## config.mk

```make
export PLATFORM = asap7
export DESIGN_NAME = mac_column_sched
export DESIGN_NICKNAME = d
export VERILOG_FILES = /design/src/rtl/mac_column_sched.sv
export SDC_FILE = /design/constraint.sdc
export NUM_CORES = 1
export LEC_CHECK = 0
export BUFFER_PORTS_ARGS = -buffer_cell BUFx2_ASAP7_75t_R
export CAP_MARGIN = 40
export CORE_MARGIN = 1
export CORE_UTILIZATION = 55
export CORNER = TC
export DETAILED_ROUTE_END_ITERATION = 10
export MAX_ROUTING_LAYER = M5
export PLACE_DENSITY = 0.87
export SLEW_MARGIN = 30
export SYNTH_ARGS = -nofsm -noshare
export SYNTH_HDL_FRONTEND = slang
export SYNTH_SLANG_ARGS = --single-unit
```

## constraint.sdc

```tcl
# times in ps, capacitances in fF
create_clock -name clk -period 345 [get_ports clk]
set_input_delay 69 -clock clk [delete_from_list [all_inputs] [get_ports clk]]
set_output_delay 69 -clock clk [all_outputs]
set_load 5 [all_outputs]
```

## src/rtl/mac_column_sched.sv

```systemverilog
// Column scheduler for a bit-serial MAC: walks the masked weight bit-columns of one tile from MSB
// down and pipelines each descriptor into the MAC. Define MAC_SCHED_PERF_EN for the stall counter.
module mac_column_sched #(
    parameter int unsigned DATA_WIDTH    = 8,
    parameter int unsigned VEC_LENGTH    = 16,
    parameter int unsigned MUX_SEL_WIDTH = $clog2(VEC_LENGTH) + 1
) (
    input  logic                                    clk,
    input  logic                                    reset,
    input  logic                                    start,
    input  logic [7:0]                              cfg_col_mask,
    input  logic                                    desc_valid,
    output logic                                    desc_ready,
    input  logic [(VEC_LENGTH/2)*MUX_SEL_WIDTH-1:0] desc_act_sel,
    input  logic [MUX_SEL_WIDTH-1:0]                desc_hamming_sel,
    input  logic                                    desc_hamming_sign,
    input  logic [2:0]                              desc_mul_const,
    input  logic                                    desc_shift_mul,
    input  logic                                    desc_skip_zero,
    output logic [(VEC_LENGTH/2)*MUX_SEL_WIDTH-1:0] act_sel,
    output logic [MUX_SEL_WIDTH-1:0]                hamming_sel,
    output logic                                    hamming_sign,
    output logic [2:0]                              mul_const,
    output logic                                    is_shift_mul,
    output logic                                    is_skip_zero,
    output logic                                    is_msb,
    output logic [2:0]                              column_idx,
    output logic                                    mac_en,
    output logic                                    mac_clr,
    output logic                                    busy,
    output logic                                    done,
    output logic [15:0]                             perf_stall_cnt
);

    localparam int unsigned LANES = VEC_LENGTH / 2;
    localparam int unsigned ACT_W = LANES * MUX_SEL_WIDTH;
    // Select index VEC_LENGTH routes a zero into the MAC.
    localparam logic [MUX_SEL_WIDTH-1:0] ZERO_SEL   = MUX_SEL_WIDTH'(VEC_LENGTH);
    localparam logic [ACT_W-1:0]         BUBBLE_ACT = {LANES{ZERO_SEL}};

    typedef enum logic [2:0] {StIdle, StPrime, StClear, StRun, StDrain, StDone} state_e;

    state_e     state_q, state_d;
    logic [7:0] mask_q, mask_d;
    logic [2:0] col_q, col_d;
    logic [1:0] drain_q, drain_d;
    logic [7:0] rem;
    logic       ready_q;
    logic       fire;

    logic [MUX_SEL_WIDTH-1:0] s1_hsel;
    logic                     s1_hsign;
    logic [2:0]               s1_mulc;
    logic                     s1_shift;
    logic                     s1_skip;
    logic [2:0]               s1_col;
    logic                     s1_msb;

    // Activation width only matters inside the MAC itself.
    logic unused_data_width;
    assign unused_data_width = (DATA_WIDTH != 0);

    function automatic logic [2:0] top_col(input logic [7:0] m);
        top_col = 3'd0;
        for (int i = 0; i < 8; i++) begin
            if (m[i]) top_col = 3'(i);
        end
    endfunction

    // Gating with reset keeps a descriptor from being consumed during the reset cycle.
    assign desc_ready = ready_q & ~reset;
    assign fire       = desc_valid & desc_ready;
    assign mac_en     = busy;

    always_comb begin
        state_d = state_q;
        mask_d  = mask_q;
        col_d   = col_q;
        drain_d = 2'd0;
        rem     = mask_q & ~(8'd1 << col_q);
        case (state_q)
            StIdle: begin
                if (start) begin
                    mask_d  = cfg_col_mask;
                    col_d   = top_col(cfg_col_mask);
                    state_d = StPrime;
                end
            end
            StPrime: state_d = StClear;
            StClear: state_d = (mask_q == 8'd0) ? StDrain : StRun;
            StRun: begin
                if (fire) begin
                    mask_d = rem;
                    col_d  = top_col(rem);
                    if (rem == 8'd0) state_d = StDrain;
                end
            end
            StDrain: begin
                drain_d = drain_q + 2'd1;
                if (drain_q == 2'd2) state_d = StDone;
            end
            StDone:  state_d = StIdle;
            default: state_d = StIdle;
        endcase
    end

    always_ff @(posedge clk) begin
        if (reset) begin
            state_q <= StIdle;
            mask_q  <= 8'd0;
            col_q   <= 3'd0;
            drain_q <= 2'd0;
            busy    <= 1'b0;
            done    <= 1'b0;
            ready_q <= 1'b0;
            mac_clr <= 1'b0;
        end else begin
            state_q <= state_d;
            mask_q  <= mask_d;
            col_q   <= col_d;
            drain_q <= drain_d;
            busy    <= state_d inside {StPrime, StClear, StRun, StDrain};
            done    <= (state_d == StDone);
            ready_q <= (state_d == StRun);
            mac_clr <= (state_d == StClear);
        end
    end

    // Two-stage issue: act selects lead the per-column PE fields by one cycle.
    always_ff @(posedge clk) begin
        if (fire) begin
            act_sel  <= desc_act_sel;
            s1_hsel  <= desc_hamming_sel;
            s1_hsign <= desc_hamming_sign;
            s1_mulc  <= desc_mul_const;
            s1_shift <= desc_shift_mul;
            s1_skip  <= desc_skip_zero;
            s1_col   <= col_q;
            s1_msb   <= (col_q == 3'd7);
        end else begin
            act_sel  <= BUBBLE_ACT;
            s1_hsel  <= ZERO_SEL;
            s1_hsign <= 1'b0;
            s1_mulc  <= 3'd0;
            s1_shift <= 1'b0;
            s1_skip  <= 1'b1;
            s1_col   <= 3'd0;
            s1_msb   <= 1'b0;
        end
        if (reset) begin
            hamming_sel  <= ZERO_SEL;
            hamming_sign <= 1'b0;
            mul_const    <= 3'd0;
            is_shift_mul <= 1'b0;
            is_skip_zero <= 1'b1;
            column_idx   <= 3'd0;
            is_msb       <= 1'b0;
        end else begin
            hamming_sel  <= s1_hsel;
            hamming_sign <= s1_hsign;
            mul_const    <= s1_mulc;
            is_shift_mul <= s1_shift;
            is_skip_zero <= s1_skip;
            column_idx   <= s1_col;
            is_msb       <= s1_msb;
        end
    end

`ifdef MAC_SCHED_PERF_EN
    logic [15:0] stall_q;

    always_ff @(posedge clk) begin
        if (reset) begin
            stall_q <= 16'd0;
        end else if (state_q == StIdle && start) begin
            stall_q <= 16'd0;
        end else if (state_q == StRun && !fire && stall_q != 16'hFFFF) begin
            stall_q <= stall_q + 16'd1;
        end
    end

    assign perf_stall_cnt = stall_q;
`else
    assign perf_stall_cnt = 16'd0;
`endif

endmodule

```

==> results of run 1 <==
## final cells by class
type                       instances  share of cell area, %
sequential                        90                  42.97
multi-input combinational        176                  28.22
timing repair buffer             126                  15.13
inverter                          78                  5.658
tap                               70                  3.342
clock buffer                      14                  3.151
tie                               16                  1.146
clock inverter                     2                 0.3820
## per-stage QoR
stage	setup slack [ps]	power (W)	instance area (µm²)	util (%)	hold WS, ps
6_report	15.62	0.0006844	61.08	68.00	7.481
5_1_grt	1.955	0.0007008	61.08	68.00	1.990
4_1_cts	14.13	0.0006840	61.08	68.00	6.907
3_5_place_dp	50.01	0.0004825	58.92	65.60	46.33
3_3_place_gp	57.10	0.0004807	58.92	65.60	46.03
2_1_floorplan	94.77	0.0004661	50.83	-	45.68
## cell families after synthesis
group                     count (synthesis)
and+or+nand+nor                         120
buffers and inverters                   117
DFF                                      90
AOI/OAI and AO/OA                        55
xor gates and xnor gates                  1
other                                     1
## worst max path at each step
stage / startpoint / slack (ps) / cells after the start / end
2_1_floorplan: reset / 95 / 8 / mask_q[5]
3_3_place_gp: state_q[2] / 57 / 5 / col_q[0]
3_5_place_dp: state_q[2] / 50 / 5 / col_q[0]
4_1_cts: ready_q / 14 / 3 / desc_ready
5_1_grt: ready_q / 2 / 3 / desc_ready
6_report: ready_q / 16 / 3 / desc_ready
## sequential cells by signal (all words and copies together), names as in the netlist
register	count
act_sel	40
mask_q	8
hamming_sel	5
s1_hsel	5
col_q	3
column_idx	3
mul_const	3
s1_col	3
s1_mulc	3
state_q	3
drain_q	2
busy	1
done	1
hamming_sign	1
is_msb	1
is_shift_mul	1
is_skip_zero	1
mac_clr	1
ready_q	1
s1_hsign	1
s1_msb	1
s1_shift	1
s1_skip	1
## cells in the mapped netlist
cell type,count,area (µm²)
AO21x2,1,0.1021
XOR2x2,1,0.1604
AOI22x1,1,0.1458
AO22x1,2,0.2624
AO221x1,1,0.1458
INVx3,1,0.07290
AND2x2,14,1.225
BUFx2,31,2.260
DFFHQNx1,90,26.24
OR5x1,1,0.1166
AOI21x1,5,0.5832
INVx1,76,3.324
TIELOx1,1,0.04374
INVx2,1,0.05832
OAI21x1,2,0.2333
AND3x4,1,0.2041
AO32x1,5,0.5832
AO21x1,17,1.487
OR3x1,4,0.3499
OA211x2,6,0.6998
AND2x4,1,0.1458
BUFx3,4,0.3499
OR4x1,3,0.3062
NOR2x1,15,1.312
AND3x1,51,4.461
OA21x2,8,0.8165
OR2x2,11,0.9623
BUFx6f,4,0.5832
NAND2x1,13,1.137
AND4x2,1,0.1166
AND4x1,5,0.5103
AO22x2,2,0.2916
AOI211x1,5,0.8748
## power by group
group | leakage (nW) | switching, W | total, W | internal, W
Combinational | 32.1 | 0.0000680 | 0.000125 | 0.0000566
Sequential | 19.7 | 0.0000170 | 0.000345 | 0.000328
Clock | 2.86 | 0.000107 | 0.000215 | 0.000108
## critical path, delay by kind of cell, from the launching register on
family | cells | cell delay, ps
AND/OR/NAND/NOR | 1 | 24
buffers and inverters | 2 | 103
flip-flops | 1 | 60
## per-layer routing
metal  vias to the layer above  GRT usage [%]  part of all wire, %
M5                           0          5.357                  8.8
M4                          93          4.608                   13
M3                         267          17.02                   47
M1                        1407              -                    -
M2                        1674          15.68                   32
M6                           0              -                    0
M7                           -              -                    0
==> qor.txt, run 1 <==
Most frequent cells in the layout - BUFx2, DFFHQNx1, INVx1
FP Rows - 35
DIE WIDTH - 11.55 µm
CTS Sinks - 90
Synth-to-layout area growth - 21.74%
Initial core utilization - 55.86%
Reg2reg start - col_q[0]
Hold path depth - 2
Hold endpoint - act_sel[20]
Finished Layout Cells - 572
Arr. time, crit path - 260 ps
Post-CTS Hold Fix Bufs - 0
Total track usage - 11.25%
Crit-path cells - NOR2x1, BUFx3, BUFx2
Final Max Tran Viols - 0
Main combinational cell family by area after synthesis - simple AND/OR/NAND/NOR gates
M2 Wirelength - 295 µm
Port Buf Inserts - 122
TritonCTS clock tree - done
Fill count - 465
Worst path slowest cell - DFFHQNx1
Critical Path Sink Type - output pin
Post-detail-place hpwl - 741 µm
Die Ht - 11.55 µm
Multi-input gate area - 17.23 µm²
Clock root buffer - BUFx2
Critical path fanouts, max - 44
Routed M3 length - 437 µm
Slew headroom - 63.31%
Pre-antenna DRT Iters - 2
Share of layout cells above drive strength 1 - 37.85%
Routed WL - 935 µm
Via count - 3,441
Min Tclk post-route - 329.4 ps
Crit Path Class - reg2out
DRC viols - 0
Clk buf depth - 2
Congestion Overflow GR - 0
Die area - 133.4 µm²
Cell area after synthesis - 50.17 µm²
# Max-Cap Violations - 0
Ys Warns - 1
RSZ-0062 raised after global routing - false
DR vias/cell - 6.016
Core ar. - 89.81 µm²
Worst clock skew - 7.785 ps
R2R depth - 6
Most common cell after layout, fill and taps aside - BUFx2
Wire per inst - 1.635 µm
Number of CTS-inserted buffers - 9
Via count of the first global-routing pass - 3,471
Reg-to-Reg End - state_q[1]
Worst skew pair latency - 68 ps
Setup slack, reg-to-reg - 43 ps
Seq. cell area - 26.24 µm²
Leakage - 54.70 nW
Routability Congestion - 0.6544
First-pass GRT wire length - 1494 µm
Post-CTS Setup Bufs - 0
Xor/xnor share of the synthesized area - 0.3197%
Hold crit path type - in2reg
Initial DRC count - 79
Fmax - 3036 MHz
Mean Syn Cell Area - 0.1307 µm²
Final hold violation count - 0
Diodes inserted - 0
Simple-Gate Fraction of Synth Area - 21.62%
H-tree levels - 3
CP Launch Type - register
Setup-failing EPs final - 0
Outcome - finished clean
Antenna-violating nets left - 0
Maximum vdd drop - 3.240 mV
Clock transition at the registers of the reported paths - 47 ps
Setup TNS - 0 ps
Yosys reg bits - 90
Seq/Total Area, Yosys - 52.31%
Synth unique cells - 33
DR WL M4 - 120 µm
Mapped Cells - 384
Largest net degree at the start of global routing - 45
Final period util - 95.47%
Worst-Margin Slew - 117.4 ps
Critical Path RT - 276 ps
Num ports - 139
Power per cell area - 11,210 nW/µm²
Adder-cell share of the synthesized area - 0%
Nets - 560
Post-placement cell count - 556
Complex-gate fraction of the synthesized area - 12.41%
Post-CTS Resized - 0
Hold Path Origin - desc_act_sel[20]
Delay of the slowest critical-path stage - 60 ps
Power figures use the tool's default switching activity.
==> run 2, diff against run 1 <==
==> constraint.sdc (replaced) <==
# times in ps, capacitances in fF
create_clock -name clk -period 345 [get_ports clk]
set_input_delay 69 -clock clk [delete_from_list [all_inputs] [get_ports clk]]
set_output_delay 69 -clock clk [all_outputs]
set_load 2 [all_outputs]
==> qor.txt, run 2 (synthesized netlist as in run 1, its figures left out) <==
# Max-Cap Violations - 0 (unchanged)
Nets - 560 (unchanged)
Largest net degree at the start of global routing - 45 (unchanged)
Clock transition at the registers of the reported paths - 45 ps (about the same)
Switching Fraction - 26.40% (-1.6 points)
Crit-path cells - NOR2x1, BUFx3, BUFx2
CP Launch Type - register
Routed WL - 918 µm (-1.8%)
Worst-Margin Slew - 114.5 ps (-2.861 ps)
Setup crit end - desc_ready
Critical Path Source - ready_q
Setup-failing EPs final - 0 (unchanged)
WP buf/inv - 2 (unchanged)
Most frequent cells in the layout - BUFx2, DFFHQNx1, INVx1
RSZ-0062 raised after global routing - false
Core ar. - 89.81 µm² (unchanged)
TritonCTS clock tree - done
Die area - 133.4 µm² (unchanged)
Pre-antenna DRT Iters - 2 (unchanged)
Wire per inst - 1.608 µm (-1.6%)
FP Rows - 35 (unchanged)
Initial DRC count - 75 (-5.1%)
M2 Wirelength - 293 µm (-0.68%)
H-tree levels - 3 (unchanged)
R2R depth - 6 (unchanged)
First-pass GRT wire length - 1439 µm (-3.7%)
Synth-to-layout area growth - 22.35%
Critical Path Sink Type - output pin
Antenna-violating nets left - 0 (unchanged)
Maximum vdd drop - 4.208 mV (+30%)
Outcome - finished clean
Comb power frac - 16.9% (-1.3 points)
Routability Congestion - 0.6265 (-4.3%)
Delay of the slowest critical-path stage - 59 ps (about the same)
Fmax - 3008 MHz (-0.92%)
Reg2reg start - col_q[0]
Die Ht - 11.55 µm (unchanged)
Slew headroom - 64.20% (+0.89 points)
DRC viols - 0 (unchanged)
Post-route cell area - 61.38 µm² (+0.50%)
Crit Path Class - reg2out
Arr. time, crit path - 263 ps (+3 ps)
Fill count - 462 (-0.65%)
Reg power frac - 50.4% (about the same)
DIE WIDTH - 11.55 µm (unchanged)
Hold crit path type - in2reg
Final period util - 96.36% (+0.88 points)
DR WL M4 - 124 µm (+3.3%)
DR vias/cell - 6.030 (+0.23%)
Setup TNS - 0 ps (unchanged)
CTS Sinks - 90 (unchanged)
Final Max Tran Viols - 0 (unchanged)
Critical path fanouts, max - 44 (unchanged)
Final hold violation count - 0 (unchanged)
Worst clock skew - 7.252 ps (-0.5325 ps)
Placed cell area - 58.92 µm² (unchanged)
Diodes inserted - 0 (unchanged)
Clock root buffer - BUFx2
Post-CTS Hold Fix Bufs - 0 (unchanged)
Final Hold Slack - 8.477 ps (+0.9965 ps)
Initial core utilization - 55.86% (unchanged)
Worst skew pair latency - 66 ps (-2 ps)
Post-detail-place hpwl - 736.7 µm (-0.58%)
Setup slack, reg-to-reg - 39 ps (-3 ps)
Congestion Overflow GR - 0 (unchanged)
Min Tclk post-route - 332.4 ps (+3.049 ps)
Share of layout cells above drive strength 1 - 37.72% (-0.12 points)
Number of CTS-inserted buffers - 9 (unchanged)
Total track usage - 10.90% (-0.35 points)
Post-CTS Resized - 0 (unchanged)
Biggest regs - act_sel (40), mask_q (8)
Port Buf Inserts - 122 (unchanged)
Internal power - 0.0005037 W (+2.3%)
Post-CTS Setup Bufs - 0 (unchanged)
Stages on the worst setup path - 3 (unchanged)
Worst path slowest cell - DFFHQNx1
Reg with most FFs - act_sel
Reg-to-Reg End - ready_q
Via count of the first global-routing pass - 3,330 (-4.1%)
Via count - 3,443 (+0.058%)
Leakage - 54.93 nW (+0.43%)
Max reg flops - 40 (unchanged)
Routed M3 length - 411 µm (-5.9%)
Critical Path RT - 276 ps (about the same)
Kind of cell adding the most delay to the critical path - buffers and inverters
Most common cell after layout, fill and taps aside - BUFx2
Power per cell area - 11,150 nW/µm² (-0.49%)
Num ports - 139 (unchanged)
Clock Power Share - 32.7% (+1.3 points)
Clk buf depth - 2 (unchanged)
Switching Power - 0.0001807 W (-5.8%)
run 2: how the worst min path moves through the flow:
stage / end / depth (start not counted) / slack, ps / start
floorplan: hamming_sel[4] / 1 / 46 / s1_hsel[4]
global placement: hamming_sel[4] / 1 / 46 / s1_hsel[4]
CTS: act_sel[5] / 2 / 7 / desc_act_sel[5]
finish: act_sel[36] / 2 / 8 / desc_act_sel[36]
detailed placement: is_skip_zero / 1 / 46 / s1_skip
global route: act_sel[36] / 2 / 3 / desc_act_sel[36]
run 2: power by group through the flow:
stage | registers, W | clock network, W | logic (W)
after CTS | 0.000345 | 0.000227 | 0.000115
final | 0.000345 | 0.000224 | 0.000116
after global routing | 0.000346 | 0.000234 | 0.000121
after floorplan | 0.000352 | 0 | 0.000105
after detailed placement | 0.000359 | 0 | 0.000114
after global placement | 0.000359 | 0 | 0.000113
run 2: routing by layer:
metal / GRT usage (%) / up-vias / part of all wire (%)
M3: 15.54 / 276 / 45
M2: 15.56 / 1664 / 32
M4: 4.637 / 97 / 14
M5: 5.881 / 0 / 9.7
M1: - / 1406 / -
M7: - / - / 0
M6: - / 0 / 0
run 2: layout make-up:
| class | count | area [µm²] | area share [%] |
|---|---|---|---|
| clock buffers | 13 | 2.041 | 3.325 |
| clock inverters | 2 | 0.4228 | 0.6888 |
| inverters | 78 | 3.455 | 5.629 |
| multi-input cells | 176 | 17.23 | 28.08 |
| flip-flops and latches | 90 | 26.24 | 42.76 |
| well taps | 70 | 2.041 | 3.325 |
| tie cells | 16 | 0.6998 | 1.140 |
| repair buffers | 126 | 9.244 | 15.06 |
run 2: metrics by stage:
step / setup WS (ps) / instances / utilization (%) / power, W
floorplan: 94.77 / 399 / - / 0.0004570
global placement: 56.94 / 556 / 65.60 / 0.0004715
detailed placement: 50.45 / 556 / 65.60 / 0.0004736
CTS: 20.73 / 571 / 68.34 / 0.0006857
global route: 6.144 / 571 / 68.34 / 0.0007002
finish: 12.57 / 571 / 68.34 / 0.0006844
==> run 3, diff against run 2 <==
--- a/config.mk
+++ b/config.mk
@@ -11,6 +11,7 @@
 export CORE_UTILIZATION = 55
 export CORNER = TC
 export DETAILED_ROUTE_END_ITERATION = 10
+export GPL_ROUTABILITY_DRIVEN = 0
 export MAX_ROUTING_LAYER = M5
 export PLACE_DENSITY = 0.87
 export SLEW_MARGIN = 30
==> constraint.sdc (replaced) <==
# times in ps, capacitances in fF
create_clock -name clk -period 345 [get_ports clk]
set_input_delay 51.75 -clock clk [delete_from_list [all_inputs] [get_ports clk]]
set_output_delay 51.75 -clock clk [all_outputs]
set_load 2 [all_outputs]
==> qor.txt, run 3 (synthesized netlist as in run 1, its figures left out) <==
Die area - 133.4 µm² (unchanged)
Highest routed layer - M5
Delay of the slowest critical-path stage - 59 ps (about the same)
Total track usage - 12.09% (+1.2 points)
Share of layout cells above drive strength 1 - 43.68% (+6.0 points)
Crit-path cells - NOR2x1, BUFx3, BUFx2
Most frequent cells in the layout - BUFx2, DFFHQNx1, INVx1
Via count of the first global-routing pass - 3,585 (+7.7%)
CP Launch Type - register
Kind of cell adding the most delay to the critical path - buffers and inverters
Power per cell area - 10,640 nW/µm² (-4.6%)
Crit Path Class - reg2out
Reg power frac - 49.9% (-0.5 points)
Congestion Overflow GR - 0 (unchanged)
Post-CTS Setup Bufs - 0 (unchanged)
Num ports - 139 (unchanged)
Clock root buffer - BUFx2
CTS Sinks - 90 (unchanged)
H-tree levels - 3 (unchanged)
Setup-failing EPs final - 0 (unchanged)
Critical path fanouts, max - 45 (+2.3%)
Reg with most FFs - act_sel
Critical Path RT - 293 ps (+17 ps)
Clock Power Share - 31.9% (-0.8 points)
Wire per inst - 1.615 µm (+0.48%)
Switching Fraction - 26.69% (+0.29 points)
Final hold violation count - 0 (unchanged)
DR WL M4 - 121 µm (-2.4%)
Die Ht - 11.55 µm (unchanged)
Fill count - 382 (-17%)
First-pass GRT wire length - 1607 µm (+12%)
Internal power - 0.0005066 W (+0.59%)
Most common cell after layout, fill and taps aside - BUFx2
Routed M3 length - 485 µm (+18%)
Initial core utilization - 55.86% (unchanged)
Port Buf Inserts - 122 (unchanged)
Worst path slowest cell - DFFHQNx1
Final Hold Slack - 6.464 ps (-2.013 ps)
Pre-antenna DRT Iters - 4 (+2)
Synth-to-layout area growth - 29.47%
Critical Path Sink Type - output pin
DIE WIDTH - 11.55 µm (unchanged)
Routed WL - 1008 µm (+9.8%)
Diodes inserted - 0 (unchanged)
Antenna-violating nets left - 0 (unchanged)
Min Tclk post-route - 304.4 ps (-28.02 ps)
DR vias/cell - 5.929 (-1.7%)
Core ar. - 89.81 µm² (unchanged)
TritonCTS clock tree - done
RSZ-0062 raised after global routing - false
Post-CTS Resized - 0 (unchanged)
Via count - 3,700 (+7.5%)
Post-detail-place hpwl - 724.8 µm (-1.6%)
Setup TNS - 0 ps (unchanged)
Arr. time, crit path - 253 ps (-11 ps)
Pwr Total - 0.0006911 W (+0.98%)
Number of CTS-inserted buffers - 9 (unchanged)
WP buf/inv - 2 (unchanged)
Worst-Margin Slew - 113.8 ps (-0.7050 ps)
Worst skew pair latency - 67 ps (about the same)
Clock transition at the registers of the reported paths - 48 ps (+3 ps)
Clk buf depth - 2 (unchanged)
Hold crit path type - in2reg
Fmax - 3285 MHz (+9.2%)
Outcome - finished clean
Final Max Tran Viols - 0 (unchanged)
Place WS - 60.69 ps (+10.23 ps)
Worst clock skew - 7.592 ps (+0.3400 ps)
Max reg flops - 40 (unchanged)
Maximum vdd drop - 3.824 mV (-9.1%)
M2 Wirelength - 313 µm (+6.8%)
Final period util - 88.23% (-8.1 points)
FP Rows - 35 (unchanged)
Leakage - 58.51 nW (+6.5%)
Nets - 612 (+9.3%)
Slew headroom - 64.43% (+0.22 points)
Biggest regs - act_sel (40), mask_q (8)
DRC viols - 0 (unchanged)
Switching Power - 0.0001844 W (+2.1%)
Initial DRC count - 89 (+19%)
Final setup margin - 40.59 ps (+28.02 ps)
# Max-Cap Violations - 0 (unchanged)
Largest net degree at the start of global routing - 46 (+2.2%)
Comb power frac - 18.2% (+1.3 points)
Post-layout util - 72.32% (+4.0 points)
==> run 3: cell count changes in the layout (fill, tap and decap cells not counted) <==
cell and change:
BUFx10 +2, BUFx2 +51, BUFx24 -1, BUFx3 +1, CKINVDCx5p33 -1, INVx6 +1
==> run 3: cell type report <==
cell class                      instances  area (µm²)  share of cell area (%)
Clock inverter                          2      0.2187                  0.3367
Tie cell                               16      0.6998                   1.077
Multi-Input combinational cell        176       17.23                   26.53
Sequential cell                        90       26.24                   40.40
Tap cell                               70       2.041                   3.143
Inverter                               78       3.455                   5.320
Clock buffer                           14       2.012                   3.098
Timing Repair Buffer                  178       13.05                   20.09
==> run 3: power by group through the flow <==
stage / Sequential (W) / Combinational, W / Clock [W]
after floorplan: 0.000352 / 0.000105 / 0
after global placement: 0.000359 / 0.000113 / 0
after detailed placement: 0.000359 / 0.000114 / 0
after CTS: 0.000345 / 0.000124 / 0.000221
after global routing: 0.000346 / 0.000131 / 0.000230
final: 0.000345 / 0.000126 / 0.000221
==> run 3: repair_timing <==
| item | in CTS | in global routing |
|---|---|---|
| hold buffers | 51 | 0 |
| setup endpoints to repair | 0 | 0 |
| hold endpoints to repair | 51 | 0 |
==> run 3: worst paths after layout <==
check	depth (start not counted)	startpoint	slack (ps)	endpoint
min reg2reg	1	s1_skip	44	is_skip_zero
max reg2reg	6	col_q[0]	49	state_q[0]
max	3	ready_q	41	desc_ready
min	3	desc_act_sel[15]	6	act_sel[15]
==> run 3: routing by layer <==
metal | GRT usage [%] | vias up
M1 | - | 1511
M4 | 4.518 | 99
M6 | - | 0
M3 | 18.55 | 271
M5 | 5.573 | 0
M7 | - | -
M2 | 17.12 | 1819
==> run 3: worst reg2reg max path: stages (launching register included) <==
cell,delay [ps]
DFFHQNx1,90
INVx1,48
AO21x1,38
AO32x1,38
AND4x1,23
OR2x2,30
AOI21x1,13
==> run 3: metrics by stage <==
step                area, µm²  cells
floorplan               50.83    399
global placement        59.01    557
detailed placement      59.01    557
CTS                     64.95    624
global route            64.95    624
finish                  64.95    624
